[src/rtl/csr_bank_irq.sv]
// Bank of NUM_CFG RW config registers, a live status register, a sticky W1C event register and an interrupt enable register.
// Reads return 1 cycle after the access. Writes take effect at the access edge. irq, err and cfg_wr are registered.
// There is no backpressure: one access per cycle is always accepted.
//
// Ports:
//   clk, rstn          clock; asynchronous active-low reset
//   cs/wen/addr/strb/wdata  memory-style access (byte address, byte strobes)
//   rdata/rvalid       registered read data plus a one-cycle valid pulse
//   err                one-cycle pulse on a misaligned or unmapped access
//   cfg_out/cfg_wr     flattened config contents; per-register write pulse
//   sts_in             live status, read-only
//   evt_in             event pulses into the sticky register
//   irq                registered OR of (events & enables)
module csr_bank_irq #(
    parameter int DATA_WIDTH = 32,
    parameter int ADDR_WIDTH = 16,
    parameter int NUM_CFG    = 4,
    parameter logic [NUM_CFG*DATA_WIDTH-1:0] CFG_RST = '0
) (
    input  logic                          clk,
    input  logic                          rstn,
    input  logic                          cs,
    input  logic                          wen,
    input  logic [ADDR_WIDTH-1:0]         addr,
    input  logic [DATA_WIDTH/8-1:0]       strb,
    input  logic [DATA_WIDTH-1:0]         wdata,
    output logic [DATA_WIDTH-1:0]         rdata,
    output logic                          rvalid,
    output logic                          err,
    output logic [NUM_CFG*DATA_WIDTH-1:0] cfg_out,
    output logic [NUM_CFG-1:0]            cfg_wr,
    input  logic [DATA_WIDTH-1:0]         sts_in,
    input  logic [DATA_WIDTH-1:0]         evt_in,
    output logic                          irq
);
    localparam int STRB_WIDTH = DATA_WIDTH / 8;
    localparam int WW         = ADDR_WIDTH - 2;

    // Word indices of the registers that sit after the config array.
    localparam logic [WW-1:0] STS_IDX = WW'(NUM_CFG);
    localparam logic [WW-1:0] EVT_IDX = WW'(NUM_CFG + 1);
    localparam logic [WW-1:0] IEN_IDX = WW'(NUM_CFG + 2);

    logic [WW-1:0]         word;
    logic                  aligned;
    logic                  hit_cfg;
    logic                  hit_sts;
    logic                  hit_evt;
    logic                  hit_ien;
    logic                  bad;
    logic                  do_wr;
    logic                  do_rd;
    logic [DATA_WIDTH-1:0] bmask;
    logic [DATA_WIDTH-1:0] evt_clr;
    logic [DATA_WIDTH-1:0] evt_nxt;
    logic [DATA_WIDTH-1:0] ien_nxt;
    logic [DATA_WIDTH-1:0] rd_mux;
    logic [DATA_WIDTH-1:0] cfg_q [NUM_CFG];
    logic [DATA_WIDTH-1:0] evt_q;
    logic [DATA_WIDTH-1:0] ien_q;

    assign word    = addr[ADDR_WIDTH-1:2];
    assign aligned = (addr[1:0] == 2'b00);
    assign hit_cfg = aligned && (word < STS_IDX);
    assign hit_sts = aligned && (word == STS_IDX);
    assign hit_evt = aligned && (word == EVT_IDX);
    assign hit_ien = aligned && (word == IEN_IDX);

    // A bad access is decoded here once, then masked out of every side effect.
    assign bad   = cs && !(hit_cfg || hit_sts || hit_evt || hit_ien);
    assign do_wr = cs && wen && !bad;
    assign do_rd = cs && !wen;

    always_comb begin
        bmask = '0;
        for (int k = 0; k < STRB_WIDTH; k++) begin
            bmask[8*k +: 8] = {8{strb[k]}};
        end
    end

    // Set wins over clear: evt_in is ORed in after the W1C mask is applied.
    assign evt_clr = (do_wr && hit_evt) ? (wdata & bmask) : '0;
    assign evt_nxt = evt_in | (evt_q & ~evt_clr);
    assign ien_nxt = (do_wr && hit_ien) ? ((ien_q & ~bmask) | (wdata & bmask)) : ien_q;

    // Read mux uses pre-update register values. Unmapped and misaligned reads fall through to zero.
    always_comb begin
        rd_mux = '0;
        if (hit_cfg) begin
            for (int i = 0; i < NUM_CFG; i++) begin
                if (word == WW'(i)) begin
                    rd_mux = cfg_q[i];
                end
            end
        end
        if (hit_sts) rd_mux = sts_in;
        if (hit_evt) rd_mux = evt_q;
        if (hit_ien) rd_mux = ien_q;
    end

    always_ff @(posedge clk or negedge rstn) begin
        if (!rstn) begin
            for (int i = 0; i < NUM_CFG; i++) begin
                cfg_q[i] <= CFG_RST[i*DATA_WIDTH +: DATA_WIDTH];
            end
            cfg_wr <= '0;
            evt_q  <= '0;
            ien_q  <= '0;
            irq    <= 1'b0;
            rdata  <= '0;
            rvalid <= 1'b0;
            err    <= 1'b0;
        end else begin
            cfg_wr <= '0;
            for (int i = 0; i < NUM_CFG; i++) begin
                // An all-zero strobe is a no-op and must not pulse cfg_wr.
                if (do_wr && hit_cfg && (word == WW'(i)) && (|strb)) begin
                    cfg_q[i]  <= (cfg_q[i] & ~bmask) | (wdata & bmask);
                    cfg_wr[i] <= 1'b1;
                end
            end
            evt_q  <= evt_nxt;
            ien_q  <= ien_nxt;
            irq    <= |(evt_nxt & ien_nxt);
            rvalid <= do_rd;
            err    <= bad;
            if (do_rd) begin
                rdata <= rd_mux;
            end
        end
    end

    for (genvar g = 0; g < NUM_CFG; g++) begin : g_cfg_out
        assign cfg_out[g*DATA_WIDTH +: DATA_WIDTH] = cfg_q[g];
    end

endmodule

[config.mk]
export PLATFORM = asap7
export DESIGN_NAME = csr_bank_irq
export DESIGN_NICKNAME = d
export VERILOG_FILES = /design/src/rtl/csr_bank_irq.sv
export SDC_FILE = /design/constraint.sdc
export NUM_CORES = 1
export LEC_CHECK = 0
export BUFFER_PORTS_ARGS = -buffer_cell BUFx4_ASAP7_75t_R
export CAP_MARGIN = 20
export CORE_MARGIN = 0.5
export CORE_UTILIZATION = 45
export CORNER = TC
export DETAILED_ROUTE_END_ITERATION = 10
export GPL_TIMING_DRIVEN = 0
export MAX_ROUTING_LAYER = M5
export PLACE_DENSITY_LB_ADDON = 0.12
export SETUP_SLACK_MARGIN = 30.0
export SYNTH_ARGS = -nofsm -noshare
export SYNTH_HDL_FRONTEND = slang
export SYNTH_SLANG_ARGS = --single-unit
[constraint.sdc]
# times in ps, capacitances in fF
create_clock -name clk -period 950 [get_ports clk]
set_clock_uncertainty 5 [all_clocks]
set_input_delay 47.5 -clock clk [delete_from_list [all_inputs] [get_ports clk]]
set_output_delay 47.5 -clock clk [all_outputs]
set_load 5 [all_outputs]
[asap7_excerpts/config.mk]
# From asap7/config.mk (excerpt)
# The design's config.mk overrides what is set with ?=.
export DONT_USE_CELLS          = *x1p*_ASAP7* *xp*_ASAP7*
export DONT_USE_CELLS          += SDF* ICG*
export PLACE_DENSITY ?= 0.60
export MIN_ROUTING_LAYER       ?= M2
export MIN_CLK_ROUTING_LAYER   ?= M4
export MAX_ROUTING_LAYER       ?= M7
[asap7_excerpts/tech.lef]
# From asap7/lef/asap7_tech_1x_201209.lef (excerpt)
LAYER M2
  TYPE ROUTING ;
  DIRECTION HORIZONTAL ;
  WIDTH 0.018 ;
  PITCH 0.045 0.036 ;
END M2
LAYER M3
  TYPE ROUTING ;
  DIRECTION VERTICAL ;
  PITCH 0.036 ;
  WIDTH 0.018 ;
END M3
LAYER M4
  TYPE ROUTING ;
  DIRECTION HORIZONTAL ;
  PITCH 0.048 ;
  WIDTH 0.024 ;
END M4
LAYER M5
  TYPE ROUTING ;
  DIRECTION VERTICAL ;
  PITCH 0.048 ;
  WIDTH 0.024 ;
END M5
LAYER M6
  TYPE ROUTING ;
  DIRECTION HORIZONTAL ;
  PITCH 0.064 ;
  WIDTH 0.032 ;
END M6
LAYER M7
  TYPE ROUTING ;
  DIRECTION VERTICAL ;
  PITCH 0.064 ;
  WIDTH 0.032 ;
  TYPE ROUTING ;
  DIRECTION VERTICAL ;
END M7
# From asap7/lef/asap7sc7p5t_28_R_1x_220121a.lef (excerpt)
SITE asap7sc7p5t
  CLASS CORE ;
  SIZE 0.054 BY 0.270 ;
END asap7sc7p5t
[asap7_excerpts/setRC.tcl]
# From asap7/setRC.tcl (excerpt)
# kohm/um and fF/um, for estimates until the routed wires are extracted.
set_layer_rc -layer M2 -resistance 4.62311E-02 -capacitance 1.84542E-01
set_layer_rc -layer M3 -resistance 3.63251E-02 -capacitance 1.53955E-01
set_layer_rc -layer M4 -resistance 2.03083E-02 -capacitance 1.89434E-01
set_layer_rc -layer M5 -resistance 1.93005E-02 -capacitance 1.71593E-01
set_layer_rc -layer M6 -resistance 1.18619E-02 -capacitance 1.76146E-01
set_layer_rc -layer M7 -resistance 1.25311E-02 -capacitance 1.47030E-01
set_wire_rc -signal -resistance 3.23151E-02 -capacitance 1.73323E-01
set_wire_rc -clock -resistance 5.13971E-02 -capacitance 1.44549E-01
[asap7_excerpts/cells.lib]
/* An excerpt, not the whole library; the values are those that the flow read. Cells: for some kinds
   of gate, the type with the most instances after synthesis of the first run. Some cells of the
   worst setup path after synthesis of the first run are included. Some of that path's arcs have
   their delay table, with only the index points near the path's slews and loads. The other tables
   are samples, cut to their first index points. All files have the units and conditions of the
   first. Everything else is left out. */
/* asap7/lib/NLDM/asap7sc7p5t_AO_RVT_TT_nldm_211120.lib.gz */
library (asap7sc7p5t_AO_RVT_TT_nldm_211120) {
  delay_model : table_lookup;
  capacitive_load_unit (1,ff);
  leakage_power_unit : "1pW";
  time_unit : "1ps";
  voltage_unit : "1V";
  nom_temperature : 25;
  nom_voltage : 0.7;
  operating_conditions (PVT_0P7V_25C) {
    process : 1;
    temperature : 25;
    voltage : 0.7;
  }
  power_lut_template (power_template_7x7_x1) {
    variable_1 : input_transition_time;
    variable_2 : total_output_net_capacitance;
  }
  cell (AO21x1_ASAP7_75t_R) {
    area : 0.08748;
    leakage_power () {
      value : 121.333;
    }
    pin (Y) {
      direction : output;
      function : "(A1 * A2) + (B)";
      max_capacitance : 46.08;
      internal_power () {
        related_pin : "B";
        when : "(!A1 * !A2)";
        rise_power (power_template_7x7_x1) {
          index_1 ("5, 10");
          index_2 ("0.72, 1.44");
          values ( \
            "0.101072, 0.105126", \
            "0.096912, 0.100737" \
          );
        }
      }
    }
    pin (A1) {
      direction : input;
      capacitance : 0.556025;
      rise_capacitance : 0.556025;
      fall_capacitance : 0.547479;
    }
    pin (A2) {
      direction : input;
      capacitance : 0.57002;
      rise_capacitance : 0.57002;
      fall_capacitance : 0.56961;
    }
    pin (B) {
      direction : input;
      capacitance : 0.570737;
      rise_capacitance : 0.56451;
      fall_capacitance : 0.570737;
    }
  }
}
/* asap7/lib/NLDM/asap7sc7p5t_INVBUF_RVT_TT_nldm_220122.lib.gz */
library (asap7sc7p5t_INVBUF_RVT_TT_nldm_211120) {
  lu_table_template (delay_template_7x7_x1) {
    variable_1 : input_net_transition;
    variable_2 : total_output_net_capacitance;
  }
  cell (BUFx2_ASAP7_75t_R) {
    area : 0.0729;
    pin (Y) {
      direction : output;
      function : "A";
      max_capacitance : 92.16;
      timing () {
        related_pin : "A";
        timing_sense : positive_unate;
        timing_type : combinational;
        cell_fall (delay_template_7x7_x1) {
          index_1 ("10, 20, 40");
          index_2 ("1.44, 2.88, 5.76, 11.52");
          values ( \
            "20.1543, 23.2247, 28.4881, 38.1668", \
            "23.8343, 26.8191, 32.0155, 41.7962", \
            "30.2713, 33.4216, 38.7057, 48.4234" \
          );
        }
      }
    }
    pin (A) {
      direction : input;
      capacitance : 0.534279;
      rise_capacitance : 0.534279;
      fall_capacitance : 0.53423;
    }
  }
  cell (BUFx3_ASAP7_75t_R) {
    area : 0.08748;
    pin (Y) {
      direction : output;
      function : "A";
      max_capacitance : 92.16;
      timing () {
        related_pin : "A";
        timing_sense : positive_unate;
        timing_type : combinational;
        cell_fall (delay_template_7x7_x1) {
          index_1 ("10, 20");
          index_2 ("2.88, 5.76");
          values ( \
            "20.5664, 24.3236", \
            "24.2364, 27.9728" \
          );
        }
      }
    }
    pin (A) {
      direction : input;
      capacitance : 0.62959;
      rise_capacitance : 0.62959;
      fall_capacitance : 0.629566;
    }
  }
  cell (INVx1_ASAP7_75t_R) {
    area : 0.04374;
    leakage_power () {
      value : 51.1588;
    }
    pin (Y) {
      direction : output;
      function : "!A";
      max_capacitance : 46.08;
    }
    pin (A) {
      direction : input;
      capacitance : 0.619928;
      rise_capacitance : 0.619928;
      fall_capacitance : 0.619647;
    }
  }
}
/* asap7/lib/NLDM/asap7sc7p5t_OA_RVT_TT_nldm_211120.lib.gz */
library (asap7sc7p5t_OA_RVT_TT_nldm_211120) {
  lu_table_template (delay_template_7x7_x1) {
    variable_1 : input_net_transition;
    variable_2 : total_output_net_capacitance;
  }
  cell (OA211x2_ASAP7_75t_R) {
    area : 0.11664;
    pin (Y) {
      direction : output;
      function : "(A1 * B * C) + (A2 * B * C)";
      max_capacitance : 92.16;
      timing () {
        related_pin : "A2";
        timing_sense : positive_unate;
        timing_type : combinational;
        cell_fall (delay_template_7x7_x1) {
          index_1 ("20, 40");
          index_2 ("1.44, 2.88");
          values ( \
            "35.7935, 39.7477", \
            "42.454, 46.3592" \
          );
        }
      }
    }
    pin (A1) {
      direction : input;
      capacitance : 0.488092;
      rise_capacitance : 0.483123;
      fall_capacitance : 0.488092;
    }
    pin (A2) {
      direction : input;
      capacitance : 0.516908;
      rise_capacitance : 0.516651;
      fall_capacitance : 0.516908;
    }
    pin (B) {
      direction : input;
      capacitance : 0.393812;
      rise_capacitance : 0.393812;
      fall_capacitance : 0.387549;
    }
    pin (C) {
      direction : input;
      capacitance : 0.404454;
      rise_capacitance : 0.404454;
      fall_capacitance : 0.395856;
    }
  }
}
/* asap7/lib/NLDM/asap7sc7p5t_SEQ_RVT_TT_nldm_220123.lib */
library (asap7sc7p5t_SEQ_RVT_TT_nldm_220123) {
  power_lut_template (passive_power_template_7x1) {
    variable_1 : input_transition_time;
  }
  cell (DFFASRHQNx1_ASAP7_75t_R) {
    area : 0.37908;
    leakage_power () {
      value : 288.555;
    }
    pin (QN) {
      direction : output;
      function : "IQN";
      max_capacitance : 46.08;
    }
    pin (CLK) {
      direction : input;
      capacitance : 0.462899;
      rise_capacitance : 0.462899;
      fall_capacitance : 0.461096;
      internal_power () {
        when : "(!D * !RESETN * !SETN * !QN)";
        rise_power (passive_power_template_7x1) {
          index_1 ("5, 10");
          values ( \
            "0.267014, 0.264108" \
          );
        }
      }
    }
    pin (D) {
      direction : input;
      capacitance : 0.561679;
      rise_capacitance : 0.561679;
      fall_capacitance : 0.558755;
    }
    pin (RESETN) {
      direction : input;
      capacitance : 0.73979;
      rise_capacitance : 0.73979;
      fall_capacitance : 0.737324;
    }
    pin (SETN) {
      direction : input;
      capacitance : 1.07945;
      rise_capacitance : 1.07724;
      fall_capacitance : 1.07945;
    }
    ff (IQN,IQNN) {
      clear : "!SETN";
      clocked_on : "CLK";
      next_state : "!D";
      preset : "!RESETN";
    }
  }
}
/* asap7/lib/NLDM/asap7sc7p5t_SIMPLE_RVT_TT_nldm_211120.lib.gz */
library (asap7sc7p5t_SIMPLE_RVT_TT_nldm_211120) {
  lu_table_template (delay_template_7x7_x1) {
    variable_1 : input_net_transition;
    variable_2 : total_output_net_capacitance;
  }
  cell (AND3x1_ASAP7_75t_R) {
    area : 0.08748;
    leakage_power () {
      value : 100.76;
    }
    pin (Y) {
      direction : output;
      function : "(A * B * C)";
      max_capacitance : 46.08;
    }
    pin (A) {
      direction : input;
      capacitance : 0.589755;
      rise_capacitance : 0.589102;
      fall_capacitance : 0.589755;
    }
    pin (B) {
      direction : input;
      capacitance : 0.553015;
      rise_capacitance : 0.553015;
      fall_capacitance : 0.541101;
    }
    pin (C) {
      direction : input;
      capacitance : 0.55229;
      rise_capacitance : 0.55229;
      fall_capacitance : 0.539277;
    }
  }
  cell (OR4x1_ASAP7_75t_R) {
    area : 0.10206;
    pin (Y) {
      direction : output;
      function : "(A) + (B) + (C) + (D)";
      max_capacitance : 46.08;
      timing () {
        related_pin : "D";
        timing_sense : positive_unate;
        timing_type : combinational;
        cell_fall (delay_template_7x7_x1) {
          index_1 ("5, 10, 20");
          index_2 ("0.72, 1.44");
          values ( \
            "36.674, 40.7448", \
            "37.6846, 41.7428", \
            "39.549, 43.6281" \
          );
        }
      }
    }
    pin (A) {
      direction : input;
      capacitance : 0.596175;
      rise_capacitance : 0.596175;
      fall_capacitance : 0.592498;
    }
    pin (B) {
      direction : input;
      capacitance : 0.551855;
      rise_capacitance : 0.541074;
      fall_capacitance : 0.551855;
    }
    pin (C) {
      direction : input;
      capacitance : 0.547777;
      rise_capacitance : 0.537029;
      fall_capacitance : 0.547777;
    }
    pin (D) {
      direction : input;
      capacitance : 0.567232;
      rise_capacitance : 0.554792;
      fall_capacitance : 0.567232;
    }
  }
  cell (OR5x1_ASAP7_75t_R) {
    area : 0.11664;
    pin (Y) {
      direction : output;
      function : "(A) + (B) + (C) + (D) + (E)";
      max_capacitance : 46.08;
      timing () {
        related_pin : "B";
        timing_sense : positive_unate;
        timing_type : combinational;
        cell_fall (delay_template_7x7_x1) {
          index_1 ("10, 20");
          index_2 ("0.72, 1.44, 2.88");
          values ( \
            "41.3453, 45.8883, 53.1285", \
            "43.4673, 48.015, 55.2629" \
          );
        }
      }
    }
    pin (A) {
      direction : input;
      capacitance : 0.516661;
      rise_capacitance : 0.516661;
      fall_capacitance : 0.515297;
    }
    pin (B) {
      direction : input;
      capacitance : 0.469667;
      rise_capacitance : 0.458156;
      fall_capacitance : 0.469667;
    }
    pin (C) {
      direction : input;
      capacitance : 0.468006;
      rise_capacitance : 0.456165;
      fall_capacitance : 0.468006;
    }
    pin (D) {
      direction : input;
      capacitance : 0.468636;
      rise_capacitance : 0.457041;
      fall_capacitance : 0.468636;
    }
    pin (E) {
      direction : input;
      capacitance : 0.505944;
      rise_capacitance : 0.493509;
      fall_capacitance : 0.505944;
    }
  }
}
Cells and area after synthesis of the first run, for the excerpt's cell types
Instances and area
  INVx1: count 243, area 10.629 um2
  DFFASRHQNx1: count 231, area 87.567 um2
  AO21x1: count 209, area 18.283 um2
  AND3x1: count 103, area 9.010 um2
  BUFx2: count 85, area 6.196 um2
  OR5x1: count 41, area 4.782 um2
  OA211x2: count 33, area 3.849 um2
  OR4x1: count 12, area 1.225 um2
  BUFx3: count 4, area 0.350 um2
  types not in the excerpt (18): count 352, area 39.541 um2
  all cells: count 1313, area 181.434 um2

Worst setup path after synthesis of the first run, arc by arc
No wires, ideal clock.
Launch
  kind: input port to flip-flop
  input arrival: 47.5 ps
Arc by arc
  OR4x1: arc D -> Y, transitions fall -> fall, input transition 0.0 ps, fanout 1, load 0.63 fF, cell delay 35.2 ps
  BUFx3: arc A -> Y, transitions fall -> fall, input transition 13.4 ps, fanout 8, load 5.25 fF, cell delay 24.9 ps
  OR5x1: arc B -> Y, transitions fall -> fall, input transition 16.4 ps, fanout 1, load 1.20 fF, cell delay 45.8 ps
  BUFx6f: arc A -> Y, transitions fall -> fall, input transition 19.8 ps, fanout 9, load 5.47 fF, cell delay 23.2 ps
  OR4x1: arc D -> Y, transitions fall -> fall, input transition 11.1 ps, fanout 1, load 0.53 fF, cell delay 36.8 ps
  BUFx2: arc A -> Y, transitions fall -> fall, input transition 13.0 ps, fanout 7, load 4.85 fF, cell delay 27.9 ps
  BUFx2: arc A -> Y, transitions fall -> fall, input transition 20.7 ps, fanout 10, load 6.39 fF, cell delay 33.3 ps
  OA211x2: arc A2 -> Y, transitions fall -> fall, input transition 25.8 ps, fanout 1, load 0.47 fF, cell delay 35.1 ps
  OR5x1: arc D -> Y, transitions fall -> fall, input transition 12.3 ps, fanout 1, load 0.57 fF, cell delay 45.3 ps
  OR4x1: arc D -> Y, transitions fall -> fall, input transition 15.0 ps, fanout 1, load 0.56 fF, cell delay 37.7 ps
At the end point
  arrival: 392.6 ps
  required time: 936.5 ps
  slack: 543.9 ps

==> results of run 1 <==
-- layout make-up --
class / instances / area share [%]
sequential: 231 / 35.3
inverter: 243 / 4.28
multi-input combinational: 747 / 30.8
tie: 231 / 4.07
buffer: 91 / 2.76
tap: 148 / 1.74
timing repair buffer: 494 / 18.2
clock buffer: 46 / 2.93
-- worst min-delay path: stages --
cell	delay, ps
BUFx2	15
BUFx4	28
AND3x1	18
AO21x1	17
-- cell usage after synthesis --
| library cell | instances |
|---|---|
| AND2x2 | 15 |
| AND3x1 | 103 |
| AND4x1 | 4 |
| AND5x1 | 1 |
| AO21x1 | 209 |
| AO221x1 | 22 |
| AO22x1 | 15 |
| AOI21x1 | 31 |
| AOI22x1 | 16 |
| BUFx2 | 85 |
| BUFx3 | 4 |
| BUFx6f | 2 |
| DFFASRHQNx1 | 231 |
| INVx1 | 243 |
| NAND2x1 | 53 |
| NOR2x1 | 7 |
| NOR3x1 | 1 |
| OA211x2 | 33 |
| OA21x2 | 95 |
| OA22x2 | 38 |
| OAI21x1 | 37 |
| OR2x2 | 7 |
| OR3x1 | 5 |
| OR4x1 | 12 |
| OR4x2 | 2 |
| OR5x1 | 41 |
| TIEHIx1 | 1 |
-- placed cells by master (no fill, tap or decap) --
cell type and n:
NAND2x1 53, AOI22x1 16, OA211x2 33, OR3x1 5, AO21x1 209, BUFx8 32
TIEHIx1 231, OR5x1 41, OA21x2 95, AND2x2 15, OA22x2 38, BUFx24 2
BUFx2 299, BUFx4 287, BUFx10 5, AND4x1 4, NOR3x1 1, BUFx6f 2
OAI21x1 37, AO221x1 22, BUFx3 4, OR4x2 2, AND3x1 103, AO22x1 15
AND5x1 1, INVx1 243, DFFASRHQNx1 231, NOR2x1 7, AOI21x1 31, OR2x2 7
OR4x1 12
-- logic make-up after synthesis --
logic type,count (synthesis)
buffers and inverters,334
AND/OR/NAND/NOR,251
flip-flops,231
other,1
AO/OA/AOI/OAI,496
-- stage by stage --
stage                     cells  cell area, um2
after floorplan            1543             191
after global placement     1976             225
after detailed placement   1978             226
after CTS                  2195             246
after global routing       2231             248
final                      2231             248
-- power breakdown --
part | internal, uW | switching [uW] | leakage, uW
sequential | 191 | 2.16 | 0.0375
combinational | 34.6 | 47.5 | 0.176
clock | 144 | 104 | 0.00977
total | 369 | 154 | 0.223
-- state kept, by name (all words and copies together) (netlist names) --
register and flops:
cfg_wr 4, rdata 32, irq 1, err 1, ien_q 32, rvalid 1
evt_q 32, cfg_out 128
-- how the worst max path moves through the flow --
| stage | to | startpoint |
|---|---|---|
| floorplan | irq$_DFF_PN0_ | addr[13] |
| global placement | irq$_DFF_PN0_ | addr[13] |
| detailed placement | irq$_DFF_PN0_ | addr[13] |
| CTS | irq$_DFF_PN0_ | addr[13] |
| global route | irq$_DFF_PN0_ | addr[13] |
| finish | irq$_DFF_PN0_ | addr[13] |
-- per-layer routing --
layer	part of all wire (%)	routed length, um	global-route usage (%)
M7	0	0	-
M6	0	0	-
M5	3.6	233	4.00
M4	18	1160	6.33
M3	47	3030	33.8
M2	32	2070	41.1
-- timing repair --
| action | CTS | global route |
|---|---|---|
| setup buffers | 0 | 0 |
| gates resized for setup | 0 | 0 |
| hold buffers | 171 | 36 |
| endpoints found under the hold margin | 272 | 56 |
==> metrics.txt, run 1 <==
worst path required time 1038 ps; Worst EP arrival 463 ps; I/O Buffers between 200 and 300; top cell type by total area after synthesis DFFASRHQNx1; reg-to-reg slack, setup slightly below 700 ps; synthesized area per cell about 0.14 um2; ANT cells 0; Core Region between 400 and 500 um2; gp weighted congestion 0.658; Reg-to-Reg Start cfg_out[6]$_DFFE_PN0P_; slowest CP cell OR5x1; vias per cell 7.60; WP buf/inv 5; top-area cell type share of the netlist area 48.3%; synth top area cells DFFASRHQNx1 48%, AO21x1 10%, INVx1 5.9%, OA21x2 5.3%, AND3x1 5.0%; die footprint 444 um2; fin crit share approximately two fifths; CTS Buf Count 28; combinational family with the most area after synthesis compound AO/OA/AOI/OAI gates; R2R depth 7; Root Buffer BUFx4; post-synthesis compound-gate area fraction 29.1%; worst setup margin ~580 ps; # DRC 0; Die Y 21.1 um; Worst Min Path Start wdata[3]; PnR Total Power 523 uW; # IOs 287; kind of critical path in2reg; largest net degree at the start of global routing slightly below 100; grt ovf 0; Die Wd 21.1 um; fin. max-slew vios 0; Simple-Gate Fraction of Synth Area between 10 and 15%; Post-layout nets 2187; Post-Place Worst Slack between 400 and 500 ps; H-tree depth reported by CTS 1; first-pass GRT wire length 9.04 mm; status completed; Ys Warns 1; post-synthesis xor/xnor area fraction 0%; endpoints failing setup 0; row count 74; worst hold margin 3.98 ps; worst path cell trace BUFx4, OR4x1, BUFx3, OR5x1, BUFx6f, OR4x1, BUFx2, BUFx2, OA211x2, OR5x1, OR4x1; Longest Clk Path Bufs 3; CP Max Fanout 10; sequential-to-total area share from yosys stat 48.3%; synth unique cells 27; hold crit path type in2reg; relative max-transition margin 21.6%; Final Util 62.0%; synthesis-to-layout area growth 36.8%; total negative setup slack 0 ps; max_cap viols 0; Final Hold Viols 0; Pre-antenna DRT Iters 4; Slew @ Worst Pin approximately 250 ps; Period minus WS final ~370 ps; total number of vias 17000; Worst Hold End cfg_out[99]$_DFFE_PN0P_; gr usage total 22.5%; startpoint types input pin; Leak 0.223 uW; Clock Sinks around 230; CTS tree done; CP delay by family, top simple AND/OR/NAND/NOR gates; Detailed Route WL roughly 6.5 mm; synthesized flop and latch total 231; pwr/cell area 2110 mW/mm2; Filler cells 2254; Final ANT Viol Nets 0; vias in the first global route ~15000; Worst path depth 11; Crit path top cell by count OR4x1; Worst setup EP type flip-flop; share of layout cells above drive strength 1 about 39%; Iter 0 DRT Violations between 400 and 500; Initial Util between 40% and 50%; mapped cell area 181 um2; max incr delay on CP 51 ps; Cells after Synth 1313; Multi-input gate area around 76 um2; DR WL/cell 2.91 um; hpwl dp 4.68 mm; highest clock rate 2.67 GHz; Hold Path Depth 4; area share of fa/ha/maj cells after synthesis 0%; maximum VDD drop 0.964 mV; register area 87.6 um2; RSZ-0062 raised after global routing no; clk slew on worst S/H paths approximately 16 ps; Skew-Pair Late Insertion Delay 104 ps; FF-to-FF End rdata[6]$_DFFE_PN0P_
Note: power is estimated with default switching activity, not from simulation.
==> run 2: changes to the inputs <==
clock period = 330 ps   (was 950 ps; I/O delays follow)
==> run 2 against run 1 <==
Against the previous run: non-clock buffer count is 169 higher; core utilization grew 3.9 points; count of clock-buffer cells in the layout up 2; critical path depth fell by 1; flip-flop and latch count unchanged; power grew to 3.0 times the previous value; first-iteration DRC count decreased by 18%; worst setup slack got worse by 560 ps; register-to-register slack lost 620 ps; routed wire length is 2.6% higher; cell count grew 7.8%.
==> metrics.txt, run 2 (synthesis results as in run 1) <==
Final ANT Viol Nets 0 (unchanged); synthesis-to-layout area growth 45.4%; Core Region 400 um2 (unchanged); CP Max Fanout 8 (-2); clk slew on worst S/H paths 17 ps (about the same); row count 74 (unchanged); Slew @ Worst Pin 205 ps (-45.6 ps); Die Y 21.1 um (unchanged); WP buf/inv 3 (-2); startpoint types input pin; Skew-Pair Late Insertion Delay 104 ps (about the same); slowest CP cell OR4x2; Iter 0 DRT Violations 403 (-18%); Final Hold Viols 0 (unchanged); gp weighted congestion 0.661 (+0.50%); Longest Clk Path Bufs 3 (unchanged); Cell Count Post-Placement 1978 (unchanged); Post-Place Worst Slack -105 ps (-588 ps); total number of vias 17800 (+5.2%); share of layout cells above drive strength 1 44.3% (+4.9 points); DR WL/cell 2.77 um (-4.9%); worst path cell trace BUFx4, OR4x2, OR5x1, BUFx6f, BUFx12f, OR4x2, OA21x2, AO22x1, OR5x1, OR4x1; max incr delay on CP 59 ps (+8 ps); Worst setup EP type flip-flop; Leak 0.249 uW (+12%); pwr/cell area 6030 mW/mm2 (+190%); kind of critical path in2reg; # DRC 0 (unchanged); Clock Sinks 231 (unchanged); I/O Buffers 285 (unchanged); # IOs 287 (unchanged); status completed; CTS tree done; Root Buffer BUFx4; endpoints failing setup 0 (unchanged); first-pass GRT wire length 9.47 mm (+4.8%); PnR Total Power 1590 uW (+200%); CP delay by family, top simple AND/OR/NAND/NOR gates; vias in the first global route 15900 (+8.2%); H-tree depth reported by CTS 1 (unchanged); hpwl dp 4.68 mm (+0.14%); fin cells 2406 (+7.8%); fin. max-slew vios 0 (unchanged); worst hold margin 3.37 ps (-0.607 ps); worst setup margin 12.1 ps (-563 ps); total negative setup slack 0 ps (unchanged); Initial Util 45.3% (unchanged); number of flip-flops under the largest register name 128 (unchanged); fin crit share 96.3%; Die Wd 21.1 um (unchanged); hold crit path type in2reg; relative max-transition margin 35.8% (+14 points); Post-layout nets 2356 (+7.7%); max_cap viols 0 (unchanged); Period minus WS final approximately 320 ps; largest net degree at the start of global routing 89 (-8.2%); RSZ-0062 raised after global routing yes; CTS Buf Count 28 (unchanged); vias per cell 7.42 (-2.4%); most common cell after layout, fill and taps aside BUFx2; ANT cells 0 (unchanged); maximum VDD drop 3.05 mV (+220%); Worst EP arrival 406 ps (-57 ps); gr usage total 23.3% (+0.81 points); die footprint 444 um2 (unchanged); Detailed Route WL 6.66 mm (+2.6%); commonest non-fill, non-tap cells in the layout 421 x BUFx2, 283 x BUFx4, 242 x INVx1; worst path required time 418 ps (-620 ps); Pre-antenna DRT Iters 5 (+1); highest clock rate 3.15 GHz; grt ovf 0 (unchanged)
-- run 2: per-layer routing --
metal  wire length [um]  track usage [%]  vias to the layer above  share of wire [%]
M7                    0                -                        -                  0
M6                    0                -                        0                  0
M5                  244             4.14                        0                3.7
M4                 1180             6.24                      277                 18
M3                 3180             36.2                     1886                 48
M2                 2050             41.5                     9531                 31
M1                    -                -                     6151                  -
-- run 2: report_power, final --
group | internal [uW] | switching [uW] | leakage, uW
logic | 113 | 142 | 0.200
clock network | 463 | 319 | 0.0111
registers | 548 | 6.42 | 0.0375
-- run 2: final timing paths --
| path | start | endpoint | slack (ps) | cells past startpoint |
|---|---|---|---|---|
| min in group asynchronous | rstn | cfg_out[81]$_DFFE_PN0P_ | 20 | 7 |
| worst min-delay path | wdata[2] | cfg_out[34]$_DFFE_PN0P_ | 3 | 5 |
| worst max-delay path | addr[10] | irq$_DFF_PN0_ | 12 | 10 |
| worst min register to register | rdata[28]$_DFFE_PN0P_ | rdata[28]$_DFFE_PN0P_ | 51 | 1 |
| worst max register to register | cfg_out[6]$_DFFE_PN0P_ | rdata[6]$_DFFE_PN0P_ | 56 | 7 |
| max in group asynchronous | rstn | rdata[23]$_DFFE_PN0P_ | 221 | 7 |
-- run 2: metrics by stage --
stage | util, % | area, um2
5_1_grt | 65.9 | 264
3_5_place_dp | 56.7 | 227
4_1_cts | 65.6 | 262
6_report | 65.9 | 264
2_1_floorplan | - | 193
3_3_place_gp | 56.5 | 226
-- run 2: repair_timing --
item | in CTS | in global routing
pin swaps | 16 | 13
hold buffers | 359 | 4
endpoints found under the setup margin | 1 | 25
setup buffers | 4 | 7
cloned | 2 | 0
hold endpoints to repair | 344 | 5
-- run 2: worst min-delay path: stages --
cell and delay [ps]:
BUFx2 15, BUFx2 17, BUFx4 26, BUFx2 26
OA21x2 26
-- run 2: area by class of cell --
| cell class | count | area (um2) |
|---|---|---|
| Clock buffer | 48 | 7.95 |
| Tie cell | 231 | 10.1 |
| Multi-Input combinational cell | 747 | 76.7 |
| Fill cell | 2178 | 137 |
| Sequential cell | 231 | 87.6 |
| Clock inverter | 4 | 0.292 |
| Inverter | 243 | 10.6 |
| Buffer | 91 | 8.24 |
| Timing Repair Buffer | 663 | 57.9 |
| Tap cell | 148 | 4.32 |
==> run 3: changes to the inputs <==
REMOVE_ABC_BUFFERS = 1   (was not set)
==> run 3 against run 2 <==
Against the previous run: critical path depth shrank 2; critical path type unchanged; routed wire length shrank 3.5%; cell count shrank 0.46%; the run now ends with setup timing unresolved; maximum frequency shrank 5.1%; worst hold slack gained 1.1 ps.
==> metrics.txt, run 3 (synthesis results as in run 1) <==
WP buf/inv 2 (-1); share of layout cells above drive strength 1 44.9% (+0.62 points); worst setup margin -5.02 ps (-17.1 ps); endpoints failing setup 1 (+1); slowest CP cell OR4x2; gr usage total 22.3% (-1.1 points); grt ovf 0 (unchanged); hold crit path type in2reg; fin cells 2395 (-0.46%); Slew @ Worst Pin 221 ps (+15.1 ps); commonest non-fill, non-tap cells in the layout 403 x BUFx2, 282 x BUFx4, 240 x INVx1; Initial Util 45.3% (unchanged); final non-filler cell area 265 um2 (+0.49%); hpwl dp 3.85 mm (-18%); DR WL M4 906 um (-23%); Detailed Route WL 6.43 mm (-3.5%); Pre-antenna DRT Iters 4 (-1); CP delay by family, top simple AND/OR/NAND/NOR gates; I/O Buffers 286 (+0.35%); synthesis-to-layout area growth 46.1%; Filler cells 2233 (+2.5%); Post-Place Worst Slack -286 ps (-181 ps); H-tree depth reported by CTS 1 (unchanged); Post-layout nets 2346 (-0.42%); CTS Buf Count 29 (+3.6%); startpoint types input pin; Placed Area 222 um2 (-2.0%); fin crit share 102% (+5.2 points); Longest Clk Path Bufs 3 (unchanged); Final Util 66.2% (+0.32 points); Worst setup EP type flip-flop; ANT cells 0 (unchanged); # DRC 0 (unchanged); vias in the first global route 15700 (-0.74%); relative max-transition margin 31.1% (-4.7 points); vias per cell 7.42 (about the same); Iter 0 DRT Violations 323 (-20%); largest net degree at the start of global routing 93 (+4.5%); most common cell after layout, fill and taps aside BUFx2; max incr delay on CP 72 ps (+13 ps); worst path required time 418 ps (about the same); Skew-Pair Late Insertion Delay 105 ps (about the same); first-pass GRT wire length 9.17 mm (-3.2%); worst hold margin 4.50 ps (+1.13 ps); Final Hold Viols 0 (unchanged); Cell Count Post-Placement 1908 (-3.5%); RSZ-0062 raised after global routing yes; highest clock rate 2.98 GHz (-5.1%); number of flip-flops under the largest register name 128 (unchanged); # IOs 287 (unchanged); DR WL/cell 2.68 um (-3.1%); top routing layer used M5; M3 wire length 3.15 mm (-1.1%); CTS tree done; worst path cell trace BUFx4, INVx4, NAND2x2, OR4x2, OA21x2, AO22x2, OR5x1, OR4x1; fin. max-slew vios 0 (unchanged); gp weighted congestion 0.606 (-8.4%); clk slew on worst S/H paths 16 ps (about the same); failing checks setup timing; CP Max Fanout 41 (+33); kind of critical path in2reg; Final ANT Viol Nets 0 (unchanged); Die Y 21.1 um (unchanged); wire length on M2 2.14 mm (+4.2%); max_cap viols 0 (unchanged); Core Region 400 um2 (unchanged); Worst EP arrival 423 ps (+17 ps); maximum VDD drop 2.65 mV (-13%); total number of vias 17800 (-0.39%); row count 74 (unchanged); Root Buffer BUFx4; Period minus WS final 335 ps (+17.1 ps); Clock Sinks 231 (unchanged); die footprint 444 um2 (unchanged); pwr/cell area 5890 mW/mm2 (-2.3%); Leak 0.252 uW (+1.1%); status finished, violations left; Die Wd 21.1 um (unchanged)
[run 3: cell types whose count changed in the layout (fill, tap and decap cells not counted), moves of 4 or more]
cell / previous run / this run
BUFx10: 6 / 10
BUFx2: 421 / 403
BUFx3: 34 / 25
BUFx6f: 11 / 29
BUFx8: 37 / 33
INVx3: 4 / 0
NAND2x1: 53 / 45
NAND2x2: 0 / 9
OR4x2: 2 / 6
OR5x2: 0 / 4
[run 3: repair_timing]
action | 4_1_cts | 5_1_grt
hold endpoints to repair | 457 | 20
hold buffers | 379 | 13
setup buffers | 27 | 9
pin swaps | 35 | 28
endpoints found under the setup margin | 221 | 61
gates cloned | 7 | 0
[run 3: tightest hold or removal path, stage by stage]
cell,delay (ps)
BUFx2,16
BUFx4,24
BUFx2,18
AO21x1,19
BUFx2,19
BUFx3,16
[run 3: power breakdown]
group | leakage [uW] | internal [uW] | switching (uW) | total [uW]
logic | 0.204 | 117 | 143 | 261
clock network | 0.0102 | 431 | 316 | 746
registers | 0.0375 | 548 | 6.43 | 555
total | 0.252 | 1100 | 465 | 1560
[run 3: area by class of cell]
| type | instances | area (um2) | share of cell area (%) |
|---|---|---|---|
| clock inverters | 1 | 0.0875 | 0.0330 |
| repair buffers | 738 | 66.4 | 25.0 |
| multi-input cells | 752 | 78.2 | 29.5 |
| inverters | 243 | 10.8 | 4.06 |
| well taps | 148 | 4.32 | 1.63 |
| clock buffers | 51 | 7.63 | 2.88 |
| tie cells | 231 | 10.1 | 3.81 |
| flip-flops and latches | 231 | 87.6 | 33.0 |
[run 3: worst paths after layout]
path / from / slack (ps) / to / depth (start not counted)
min: evt_in[12] / 4 / evt_q[12]$_DFF_PN0_ / 6
max: addr[2] / -5 / irq$_DFF_PN0_ / 8
min in group asynchronous: rstn / 16 / ien_q[17]$_DFF_PN0_ / 7
max in group asynchronous: rstn / 170 / cfg_out[41]$_DFFE_PN0P_ / 8
min reg2reg: rdata[31]$_DFFE_PN0P_ / 52 / rdata[31]$_DFFE_PN0P_ / 1
max reg2reg: cfg_out[38]$_DFFE_PN0P_ / 61 / rdata[6]$_DFFE_PN0P_ / 7
[run 3: stage by stage]
stage	power, uW	setup TNS [ps]
2_1_floorplan	638	-12320
3_5_place_dp	752	-37394
3_3_place_gp	748	-50855
5_1_grt	1590	0
4_1_cts	1550	0
6_report	1560	-5.02
[run 3: metal layers]
layer  global-route usage, %  vias to the layer above
M1                         -                     6145
M2                      40.5                     9657
M3                      35.4                     1717
M4                      4.16                      257
M5                      3.75                        0
M6                         -                        0
M7                         -                        -
